===== src/rtl/ps2_pkg.sv =====
// Shared definitions for the PS/2 Set-2 scan-code decoder: FSM states, protocol bytes
// and the held-key table (code, E0 flag, bit index).
package ps2_pkg;

  typedef enum logic [1:0] {
    ST_IDLE     = 2'd0,
    ST_GOT_E0   = 2'd1,
    ST_GOT_F0   = 2'd2,
    ST_GOT_E0F0 = 2'd3
  } ps2_state_t;

  localparam logic [7:0] PS2_PFX_EXT = 8'hE0;
  localparam logic [7:0] PS2_PFX_BRK = 8'hF0;
  localparam logic [7:0] PS2_BAT_OK  = 8'hAA;
  localparam logic [7:0] PS2_ERR0    = 8'h00;
  localparam logic [7:0] PS2_ERR1    = 8'hFF;

  localparam logic [7:0] KEY_W_CODE     = 8'h1D;
  localparam logic [7:0] KEY_A_CODE     = 8'h1C;
  localparam logic [7:0] KEY_S_CODE     = 8'h1B;
  localparam logic [7:0] KEY_D_CODE     = 8'h23;
  localparam logic [7:0] KEY_UP_CODE    = 8'h75;
  localparam logic [7:0] KEY_LEFT_CODE  = 8'h6B;
  localparam logic [7:0] KEY_DOWN_CODE  = 8'h72;
  localparam logic [7:0] KEY_RIGHT_CODE = 8'h74;

  localparam logic [2:0] KEY_W_IDX     = 3'd0;
  localparam logic [2:0] KEY_A_IDX     = 3'd1;
  localparam logic [2:0] KEY_S_IDX     = 3'd2;
  localparam logic [2:0] KEY_D_IDX     = 3'd3;
  localparam logic [2:0] KEY_UP_IDX    = 3'd4;
  localparam logic [2:0] KEY_LEFT_IDX  = 3'd5;
  localparam logic [2:0] KEY_DOWN_IDX  = 3'd6;
  localparam logic [2:0] KEY_RIGHT_IDX = 3'd7;

  function automatic logic is_prefix(input logic [7:0] b);
    return (b == PS2_PFX_EXT) || (b == PS2_PFX_BRK);
  endfunction

endpackage


===== src/rtl/ps2_key_map.sv =====
// Combinational lookup from (scan code, E0 flag) to held-key bit index.
// The E0 flag must match exactly: keypad 75 and arrow E0 75 are different keys.
module ps2_key_map
  import ps2_pkg::*;
(
  input  logic [7:0] code,
  input  logic       ext,
  output logic       hit,
  output logic [2:0] index
);

  always_comb begin
    hit   = 1'b0;
    index = 3'd0;
    if (!ext) begin
      case (code)
        KEY_W_CODE: begin hit = 1'b1; index = KEY_W_IDX; end
        KEY_A_CODE: begin hit = 1'b1; index = KEY_A_IDX; end
        KEY_S_CODE: begin hit = 1'b1; index = KEY_S_IDX; end
        KEY_D_CODE: begin hit = 1'b1; index = KEY_D_IDX; end
        default:    ;
      endcase
    end else begin
      case (code)
        KEY_UP_CODE:    begin hit = 1'b1; index = KEY_UP_IDX;    end
        KEY_LEFT_CODE:  begin hit = 1'b1; index = KEY_LEFT_IDX;  end
        KEY_DOWN_CODE:  begin hit = 1'b1; index = KEY_DOWN_IDX;  end
        KEY_RIGHT_CODE: begin hit = 1'b1; index = KEY_RIGHT_IDX; end
        default:        ;
      endcase
    end
  end

endmodule


===== src/rtl/ps2_scancode_decoder.sv =====
// Assembles PS/2 Set-2 byte sequences (make, E0 make, F0 break, E0 F0 break) into key events
// and a held-key vector. Optional macro PS2_TYPEMATIC_FILTER_EN suppresses repeats of held keys.
//
// state        | meaning
// ST_IDLE      | no partial sequence; next byte starts a new one
// ST_GOT_E0    | E0 received, waiting for code or F0
// ST_GOT_F0    | F0 received, waiting for break code
// ST_GOT_E0F0  | E0 F0 received, waiting for extended break code
module ps2_scancode_decoder
  import ps2_pkg::*;
#(
  parameter int TIMEOUT_CYCLES = 100000,
  parameter int TOUT_W         = 17
) (
  input  logic       clk,
  input  logic       reset,
  input  logic [7:0] byte_in,
  input  logic       byte_valid,
  input  logic       byte_err,
  output logic       key_valid,
  output logic [7:0] key_code,
  output logic       key_ext,
  output logic       key_release,
  output logic [7:0] held,
  output logic       kbd_error
);

  ps2_state_t        state;
  logic [TOUT_W-1:0] tout;
  logic              lookup_ext;
  logic              map_hit;
  logic [2:0]        map_idx;
  logic              tout_done;
  logic              suppress;

  assign lookup_ext = (state == ST_GOT_E0) || (state == ST_GOT_E0F0);
  assign tout_done  = (tout == TOUT_W'(TIMEOUT_CYCLES - 1));

  ps2_key_map u_key_map (
    .code  (byte_in),
    .ext   (lookup_ext),
    .hit   (map_hit),
    .index (map_idx)
  );

`ifdef PS2_TYPEMATIC_FILTER_EN
  assign suppress = map_hit && held[map_idx];
`else
  assign suppress = 1'b0;
`endif

  always_ff @(posedge clk) begin
    if (reset) begin
      state       <= ST_IDLE;
      tout        <= '0;
      key_valid   <= 1'b0;
      key_code    <= 8'h00;
      key_ext     <= 1'b0;
      key_release <= 1'b0;
      held        <= 8'h00;
      kbd_error   <= 1'b0;
    end else begin
      key_valid <= 1'b0;
      kbd_error <= 1'b0;

      if (byte_err) begin
        state     <= ST_IDLE;
        tout      <= '0;
        kbd_error <= 1'b1;
      end else if (byte_valid) begin
        tout <= '0;
        case (state)
          ST_IDLE, ST_GOT_E0: begin
            if (byte_in == PS2_PFX_BRK) begin
              state <= (state == ST_IDLE) ? ST_GOT_F0 : ST_GOT_E0F0;
            end else if (byte_in == PS2_PFX_EXT) begin
              state <= ST_GOT_E0;
            end else if ((state == ST_IDLE) && (byte_in == PS2_BAT_OK)) begin
              state <= ST_IDLE;
            end else if ((state == ST_IDLE) &&
                         ((byte_in == PS2_ERR0) || (byte_in == PS2_ERR1))) begin
              kbd_error <= 1'b1;
              held      <= 8'h00;
            end else begin
              state <= ST_IDLE;
              if (!suppress) begin
                key_valid   <= 1'b1;
                key_code    <= byte_in;
                key_ext     <= lookup_ext;
                key_release <= 1'b0;
              end
              if (map_hit) held[map_idx] <= 1'b1;
            end
          end
          ST_GOT_F0, ST_GOT_E0F0: begin
            state <= ST_IDLE;
            if (is_prefix(byte_in)) begin
              kbd_error <= 1'b1;
            end else begin
              key_valid   <= 1'b1;
              key_code    <= byte_in;
              key_ext     <= lookup_ext;
              key_release <= 1'b1;
              if (map_hit) held[map_idx] <= 1'b0;
            end
          end
          default: state <= ST_IDLE;
        endcase
      end else if (state != ST_IDLE) begin
        // A byte arriving on the expiry cycle is handled above, so it always wins.
        if (tout_done) begin
          state     <= ST_IDLE;
          tout      <= '0;
          kbd_error <= 1'b1;
        end else begin
          tout <= tout + 1'b1;
        end
      end else begin
        tout <= '0;
      end
    end
  end

endmodule


===== config.mk =====
export PLATFORM = asap7
export DESIGN_NAME = ps2_scancode_decoder
export DESIGN_NICKNAME = d
export VERILOG_FILES = /design/src/rtl/ps2_pkg.sv /design/src/rtl/ps2_key_map.sv /design/src/rtl/ps2_scancode_decoder.sv
export SDC_FILE = /design/constraint.sdc
export NUM_CORES = 1
export LEC_CHECK = 0
export BUFFER_PORTS_ARGS = -buffer_cell BUFx4_ASAP7_75t_R
export CORE_UTILIZATION = 64
export CORNER = BC
export CTS_BUF_LIST = BUFx8_ASAP7_75t_R
export DETAILED_ROUTE_END_ITERATION = 7
export PLACE_DENSITY = 0.85
export SKIP_LAST_GASP = 1
export SLEW_MARGIN = 20
export SYNTH_ARGS = -nofsm -noshare
export SYNTH_HDL_FRONTEND = slang
export SYNTH_SLANG_ARGS = --single-unit

===== constraint.sdc =====
# times in ps, capacitances in fF
create_clock -name clk -period 780 [get_ports clk]
set_input_delay 39 -clock clk [delete_from_list [all_inputs] [get_ports clk]]
set_output_delay 39 -clock clk [all_outputs]
set_load 2 [all_outputs]

==> out/qor.txt, run 1 <==
CP peak stage delay: 52 ps
Critical path class: flop to flop
Relative slew slack: 62.5%
CP arrival: 316 ps
Worst Tran Pin Value: 120 ps
CTS tree: built
Drt pass-1 iters: 4
Internal reg-to-reg setup slack: 498 ps
XOR/XNOR Fraction of Synth Area: 3.11%
First-pass GRT wire length: 920 microns
Status: finished, final reports clean
Fin crit share: 36.1%
Final setup vio count: 0
CTS root buf: BUFx8
Area leader, netlist: DFFHQNx1
DR WL/cell: 1.63 microns
Hold_sp: reset
HPWL after DPL: 425 microns
Clock transition at the registers of the reported paths: 12 ps
CP top delay family: simple AND/OR/NAND/NOR gates
Synth warn: 1
Simple-gate share of the synthesized area: 34.6%
Unrepaired setup endpoints after global routing: no
Synth Register Bits: 39
Drt initial violations: 55
Maximum clock rate: 3550 MHz
Hold endpoint: kbd_error
Layout Nets: 297
Placed cells: 328
PostCTS Resize Cnt: 0
CTS Sinks: 39
Slowest CP cell: OR5x2
Num CTS Buffers: 5
DRC Markers: 0
Crit path top cell by count: OR4x2
Final worst slack: 498 ps
PwrDens: 4280 mW/mm^2
Max VDD drop: 1.24 mV
Finished Layout Cells: 335
Main synth FF type: DFFHQNx1
Synth top area cells: DFFHQNx1, NAND2x1, INVx1
WP buf/inv: 0
Die H: 9.01 microns
Complex-gate fraction of the synthesized area: 18.3%
Area grow syn2layout: 15.6%
Row cnt: 25
Worst skew pair latency: 36 ps
Register area share after synthesis: 36.2%
Die Wd: 9.01 microns
Fraction of registers with async set/reset: 0%
Mapped Cells: 257
Top cell type's share of synthesized area: 36.2%
Largest family of logic cells by synthesized area: simple AND/OR/NAND/NOR gates
ANT cells: 0
CTS max path bufs: 2
Pin count of the biggest net entering global routing: 20
Gr ovfl total: 0
Final hold viol count: 0
Cell Chain, Critical Path: OR5x2 > OR4x2 > OR5x1 > OR2x6 > OR4x2 > XNOR2x1 > AND2x4
Post-CTS Hold Fix Bufs: 0
CP max FO: 6
Max Cap Viol: 0
Core area: 47.0 sq um
Final hold slack: 19.5 ps
Die area: 81.2 sq um
Critical Path RT: 814 ps
Worst hold path depth: 2
Detail Route Antenna Nets: 0
FF-to-FF Start: tout[0]
Synth cell count leaders: DFFHQNx1, INVx1, NAND2x1, AND3x1
IO Port Bufs: 31
Synth unique cells: 30
Initial Util: 66.9%
Netlist Area Pre-Place: 31.4 sq um
Setup crit end kind: flop
Final setup TNS: 0 ps
Lkg Pwr: 23.2 nW
Hold WC Path Type: input port to flop
Clock Skew: 1.87 ps
Synthesized area per cell: 0.122 sq um
Vias in the first global route: 2181
Drt via density: 6.81
Drt total wl: 545 microns
Cells on worst reg2reg path: 7
H-Tree Depth: 2
Slew Viols, Final: 0
Critical Path Start Type: flop
I/O Pins: 32
Post-CTS setup buffer count: 0
Via count: 2283
GRT Util Overall: 8.82%
Gpl congestion: 0.536
Syn Nets: 269
Setup WS pre-CTS: 483 ps
Layout cell share with drive strength beyond 1: 30.5%
Reg2reg end: tout[16]
Min cycle time layout: 282 ps
Adder-cell share of the synthesized area: 0%
## worst max-delay path by stage
stage,from,endpoint,slack (ps),cells past startpoint
floorplan,tout[0],tout[16],508,7
global placement,byte_in[3],held[3],485,8
detailed placement,byte_in[3],held[0],483,8
CTS,state[1],held[4],501,7
global route,state[1],held[4],492,7
finish,tout[0],tout[16],498,7
## final cells by class
cell class / count / area [sq um]
Sequential cell: 39 / 11.4
Clock inverter: 2 / 0.160
Fill cell: 259 / 10.7
Tap cell: 50 / 1.46
Clock buffer: 5 / 0.875
Inverter: 39 / 1.71
Timing Repair Buffer: 31 / 3.16
Multi-Input combinational cell: 169 / 17.6
## layer usage
layer / up-vias / track usage [%] / wire length, microns
M1: 948 / - / -
M2: 1179 / 18.9 / 211
M3: 128 / 17.7 / 261
M4: 28 / 3.54 / 53
M5: 0 / 2.78 / 19
M6: 0 / 0 / 0
M7: - / 0 / 0
## cell usage in the layout (no fill, tap or decap), types with 2 or more instances in the layout
master,Yosys,final
INVx1,39,39
DFFHQNx1,39,39
BUFx4,0,31
NAND2x1,24,24
AND3x1,19,19
AO21x1,13,13
OA211x2,13,13
AND2x2,12,12
OAI21x1,10,10
OR3x1,9,9
OR4x1,8,8
NOR2x1,8,8
OR5x1,6,6
OR2x2,6,6
AND5x1,5,5
OA21x2,5,5
XOR2x2,5,5
BUFx8,0,5
AND4x1,4,4
AOI211x1,4,4
NAND3x1,3,3
AO32x1,3,3
OR3x4,3,3
AOI21x1,2,2
OR4x2,2,2
## logic make-up (layout without fill, tap and decap cells)
logic type / count (synthesis) / in the layout
simple gates: 112 / 112
compound gates: 51 / 51
flops: 39 / 39
xor+xnor: 6 / 6
buf+inv: 49 / 77
## through the flow
stage / utilization [%] / cell area, sq um / total power [mW]
3_3_place_gp: 75.1 / 35.3 / 0.0998
4_1_cts: 77.3 / 36.4 / 0.156
3_5_place_dp: 75.1 / 35.3 / 0.0999
2_1_floorplan: - / 31.4 / 0.0935
5_1_grt: 77.3 / 36.4 / 0.159
6_report: 77.3 / 36.4 / 0.155
## registers in the layout, indices dropped and copies added (netlist names)
register	cells
kbd_error	1
key_release	1
key_ext	1
tout	17
held	8
key_valid	1
key_code	8
state	2
## where the power goes
part / switching [mW] / internal (mW)
Clock: 0.0274 / 0.0305
Sequential: 0.00119 / 0.0776
Combinational: 0.00971 / 0.00905
Total: 0.0383 / 0.117
Power figures use the tool's default switching activity.
==> inputs of run 2 (changes only) <==
--- a/config.mk
+++ b/config.mk
@@ -5,12 +5,13 @@
 export SDC_FILE = /design/constraint.sdc
 export NUM_CORES = 1
 export LEC_CHECK = 0
+export ABC_AREA = 1
 export BUFFER_PORTS_ARGS = -buffer_cell BUFx4_ASAP7_75t_R
-export CORE_UTILIZATION = 64
+export CORE_UTILIZATION = 61
 export CORNER = BC
 export CTS_BUF_LIST = BUFx8_ASAP7_75t_R
 export DETAILED_ROUTE_END_ITERATION = 7
-export PLACE_DENSITY = 0.85
+export PLACE_DENSITY = 0.81
 export SKIP_LAST_GASP = 1
 export SLEW_MARGIN = 20
 export SYNTH_ARGS = -nofsm -noshare
==> constraint.sdc (replaced) <==
# times in ps, capacitances in fF
create_clock -name clk -period 290 [get_ports clk]
set_input_delay 14.5 -clock clk [delete_from_list [all_inputs] [get_ports clk]]
set_output_delay 14.5 -clock clk [all_outputs]
set_load 2 [all_outputs]
==> run 2 against run 1 <==
Non-clock buffer count up 2. Clock skew is 0.071 ps higher. Cell count up 32%. Sequential cell count is the same. Global-route usage shrank 0.53 points. Worst hold slack lost 17 ps. Total power increased to 2.7 times the previous value. Critical endpoint is now held[2].
==> out/qor.txt, run 2 <==
H-Tree Depth: 2
Worst skew pair latency: 37 ps
ANT cells: 0
DRC Markers: 0
Main synth FF type: DFFHQNx1
Critical Path Start Type: flop
Synthesized area per cell: 0.115 sq um
Fill count: 358
Fraction of registers with async set/reset: 0%
Cell Chain, Critical Path: INVx1 > AOI21x1 > NAND3x2 > INVx2 > OAI21x1 > NAND2x2 > NAND2x1 > AOI21x1
Drt pass-1 iters: 2
Largest Register: tout
Placed cells: 433
Die area: 103 sq um
I/O Pins: 32
Netlist Area Pre-Place: 40.6 sq um
Fin crit share: 75.6%
Die H: 10.2 microns
Clock Skew: 1.94 ps
Syn Nets: 364
Final worst slack: 70.8 ps
Die Wd: 10.2 microns
P_sw: 110 uW
Vias in the first global route: 2692
Hold WC Path Type: input port to flop
Min cycle time layout: 219 ps
Synth unique cells: 30
Crit path top cell by count: AOI21x1
Final setup vio count: 0
CP max FO: 8
Sw frac: 26.0%
Pin count of the biggest net entering global routing: 15
Detail Route Antenna Nets: 0
Slew Viols, Final: 0
HPWL after DPL: 529 microns
DR WL/cell: 1.50 microns
Drt total wl: 662 microns
Most used standard cell by instance count after synthesis: INVx1
DP Area: 44.6 sq um
Power share of the combinational group: 13.8%
Via count: 2763
Clock transition at the registers of the reported paths: 12 ps
Largest registers: tout: 17 flops, held: 8 flops, key_code: 8 flops
Register area share after synthesis: 28.0%
Area leader, netlist: DFFHQNx1
Most frequent cells in the layout: INVx1, NAND2x1, DFFHQNx1
Synth Register Bits: 39
IO Port Bufs: 31
Final Util: 72.2%
PostCTS Resize Cnt: 0
Final Cell Area: 45.8 sq um
CTS root buf: BUFx8
Drt via density: 6.25
Row cnt: 29
Relative slew slack: 71.7%
Internal cell power: 313 uW
Num CTS Buffers: 5
Critical path class: flop to flop
Flop pwr share: 49.1%
First-pass GRT wire length: 1100 microns
Synth warn: 1
Max reg flops: 17
Mapped Cells: 352
CTS tree: built
Finished Layout Cells: 442
Status: finished, final reports clean
CP arrival: 247 ps
WP buf/inv: 2
Lkg Pwr: 28.9 nW
Area grow syn2layout: 12.6%
Slowest CP cell: DFFHQNx1
Max VDD drop: 3.33 mV
Synth cell count leaders: INVx1, NAND2x1, DFFHQNx1, NOR2x1, AOI21x1
Clk pwr share: 37.1%
Synth top area cells: DFFHQNx1, NAND2x1, NOR2x1
Top cell type's share of synthesized area: 28.0%
PwrDens: 9250 mW/mm^2
Core area: 63.4 sq um
CTS max path bufs: 2
Unrepaired setup endpoints after global routing: no
Setup crit end kind: flop
Initial Util: 64.1%
Critical Path RT: 317 ps
Layout Nets: 395
CTS Sinks: 39
Setup WS pre-CTS: 67.7 ps
Layout cell share with drive strength beyond 1: 27.9%
Worst Tran Pin Value: 90.5 ps
Drt initial violations: 44
Most common library cell in the layout ignoring fill and taps: INVx1
Final hold viol count: 0
Maximum clock rate: 4560 MHz
Gpl congestion: 0.550
Final setup TNS: 0 ps
Gr ovfl total: 0
CP top delay family: flip-flops
CP peak stage delay: 60 ps
GRT Util Overall: 8.28%
Max Cap Viol: 0
-- run 2: metrics by stage --
| stage | power [mW] | hold WS [ps] |
|---|---|---|
| floorplan | 0.258 | 18.2 |
| global placement | 0.272 | 32.1 |
| detailed placement | 0.272 | 32.3 |
| CTS | 0.425 | 2.02 |
| global route | 0.433 | 1.95 |
| finish | 0.424 | 2.38 |
-- run 2: kinds of logic (layout without fill, tap and decap cells) --
kind of cell,count (synthesis),in the layout,synth area share (%)
simple gates,163,163,42.0
buf+inv,77,109,10.1
compound gates,73,73,19.9
flops,39,39,28.0
-- run 2: worst paths after layout --
path / start / to / cells past startpoint / slack [ps]
worst max register to register: state[0] / held[2] / 8 / 71
worst min register to register: tout[15] / tout[15] / 1 / 40
worst max-delay path: state[0] / held[2] / 8 / 71
worst min-delay path: byte_valid / key_valid / 2 / 2
-- run 2: timing repair --
action	in CTS	in global routing
hold buffers	1	0
endpoints found under the hold margin	5	0
setup buffers	0	0
-- run 2: power groups by stage --
stage	combinational [mW]	sequential, mW	clock, mW
6_report	0.0584	0.208	0.157
5_1_grt	0.0608	0.208	0.165
4_1_cts	0.0587	0.208	0.159
3_5_place_dp	0.0583	0.214	0
3_3_place_gp	0.0581	0.214	0
2_1_floorplan	0.0437	0.214	0
-- run 2: cell type report --
| class | count | area, sq um | area share (%) |
|---|---|---|---|
| Multi-Input combinational cell | 236 | 25.2 | 55.0 |
| Sequential cell | 39 | 11.4 | 24.8 |
| Timing Repair Buffer | 33 | 3.32 | 7.26 |
| Inverter | 68 | 3.16 | 6.91 |
| Tap cell | 58 | 1.69 | 3.69 |
| Clock buffer | 5 | 0.875 | 1.91 |
| Clock inverter | 3 | 0.190 | 0.414 |
-- run 2: layer usage --
| layer | wire [microns] | share of wire, % | GRT usage [%] | vias up |
|---|---|---|---|---|
| M7 | 0 | 0 | 0 | - |
| M3 | 342 | 52 | 17.8 | 82 |
| M2 | 258 | 39 | 17.3 | 1486 |
| M4 | 35 | 5.3 | 2.05 | 27 |
| M6 | 0 | 0 | 0 | 0 |
| M1 | - | - | - | 1168 |
| M5 | 26 | 3.9 | 2.98 | 0 |
==> inputs of run 3 (changes only) <==
==> constraint.sdc (replaced) <==
# times in ps, capacitances in fF
create_clock -name clk -period 230 [get_ports clk]
set_input_delay 11.5 -clock clk [delete_from_list [all_inputs] [get_ports clk]]
set_output_delay 11.5 -clock clk [all_outputs]
set_load 2 [all_outputs]
==> run 3 against run 2 <==
Cell count is 1.4% higher. Worst hold slack lost 1.9 ps. Sequential share of layout area is 0.30 points lower. Setup slack got worse by 39 ps. Design area up 1.2%. Critical endpoint is now tout[15]. Largest cell class unchanged. Largest power group unchanged. Highest routed layer unchanged.
==> out/qor.txt, run 3 (same netlist as run 2, synthesis figures left out) <==
Routed M4 length: 38 microns
ANT cells: 0
Min cycle time layout: 198 ps
Flop pwr share: 48.3%
Gpl congestion: 0.564
Sw frac: 26.9%
Final worst slack: 32.1 ps
Num CTS Buffers: 5
Post-CTS Hold Fix Bufs: 2
Pin count of the biggest net entering global routing: 15
Clock Skew: 2.88 ps
DRC Markers: 0
Drt via density: 6.19
Setup WS pre-CTS: 29.7 ps
GRT M3 Usage: 17.6%
Drt pass-1 iters: 2
Layout Nets: 401
M2 WL: 248 microns
Power share of the combinational group: 13.7%
Clock transition at the registers of the reported paths: 13 ps
Final hold viol count: 0
Lkg Pwr: 29.7 nW
CP arrival: 226 ps
Layout cell share with drive strength beyond 1: 29.2%
Sequential cell area: 11.4 sq um
Critical Path RT: 258 ps
Die area: 103 sq um
Largest Register: tout
IO Port Bufs: 31
CTS Sinks: 39
Fin crit share: 86.1%
Critical path class: flop to flop
Area of the multi-input gates: 25.2 sq um
Final setup TNS: 0 ps
Design Power: 542 uW
CP max FO: 6
Core area: 63.4 sq um
Die H: 10.2 microns
I/O Pins: 32
Final setup vio count: 0
Critical Path Start Type: flop
M2 Resource Use GR: 17.3%
Largest registers: tout: 17 flops, held: 8 flops, key_code: 8 flops
Max VDD drop: 4.02 mV
M4 demand-to-capacity share in global routing: 2.26%
H-Tree Depth: 2
Slew Viols, Final: 0
Max Cap Viol: 0
GRT Util Overall: 8.23%
Setup crit end kind: flop
Detail Route Antenna Nets: 0
Fill count: 351
Relative slew slack: 70.4%
Global route hottest layer: M3
Max reg flops: 17
Worst skew pair latency: 38 ps
Final Util: 73.1%
Row cnt: 29
PostCTS Resize Cnt: 0
CTS root buf: BUFx8
CTS max path bufs: 2
Die Wd: 10.2 microns
First-pass GRT wire length: 1090 microns
Most frequent cells in the layout: INVx1, NAND2x1, DFFHQNx1
Gr ovfl total: 0
Internal cell power: 396 uW
Worst Tran Pin Value: 94.8 ps
Maximum clock rate: 5050 MHz
PwrDens: 11700 mW/mm^2
Most common library cell in the layout ignoring fill and taps: INVx1
Vias in the first global route: 2637
Status: finished, final reports clean
P_sw: 146 uW
Drt initial violations: 19
Clk pwr share: 38.0%
CTS tree: built
DR WL/cell: 1.42 microns
Via count: 2774
Area grow syn2layout: 14.0%
Drt total wl: 638 microns
M3 wire len: 327 microns
Hold WC Path Type: input port to flop
HPWL after DPL: 518 microns
Unrepaired setup endpoints after global routing: no
Initial Util: 64.1%
Post-CTS setup buffer count: 0
-- run 3: path summary, 6_finish.rpt --
path	start	to	slack (ps)	cells after the start
hold / removal	reset	held[4]	0.5	3
setup / recovery	tout[0]	tout[15]	32	9
hold reg to reg	tout[15]	tout[15]	40	1
setup reg to reg	tout[0]	tout[15]	32	9
-- run 3: final cells by class --
cell class	instances	area share (%)
Clock buffer	5	1.89
Clock inverter	3	0.503
Inverter	68	6.83
Multi-Input combinational cell	236	54.3
Sequential cell	39	24.5
Tap cell	58	3.65
Timing Repair Buffer	39	8.28
-- run 3: worst max-delay path, cell delays in order (launching register included) --
cell	delay, ps
DFFHQNx1	44
NOR2x1	15
AND3x2	24
AND3x1	22
NAND2x1	18
NOR2x1	15
NAND2x1	19
INVx2	14
NAND2x1	9
AOI21x1	9
-- run 3: metrics by stage --
| stage | area [sq um] | hold WS (ps) | cells |
|---|---|---|---|
| 5_1_grt | 46.3 | 0.891 | 448 |
| 4_1_cts | 46.3 | 0.623 | 448 |
| 3_3_place_gp | 45.1 | 29.1 | 438 |
| 6_report | 46.3 | 0.457 | 448 |
| 3_5_place_dp | 45.1 | 29.1 | 438 |
| 2_1_floorplan | 40.6 | 15.2 | 352 |
-- run 3: metal layers --
layer	share of wire (%)	up-vias
M4	6.0	27
M7	0	-
M5	3.8	0
M2	39	1467
M1	-	1180
M6	0	0
M3	51	100
-- run 3: power by group through the flow --
| stage | combinational (mW) | clock [mW] | sequential (mW) |
|---|---|---|---|
| 2_1_floorplan | 0.0551 | 0 | 0.270 |
| 3_3_place_gp | 0.0732 | 0 | 0.270 |
| 3_5_place_dp | 0.0734 | 0 | 0.270 |
| 4_1_cts | 0.0744 | 0.207 | 0.262 |
| 5_1_grt | 0.0772 | 0.216 | 0.262 |
| 6_report | 0.0743 | 0.206 | 0.262 |
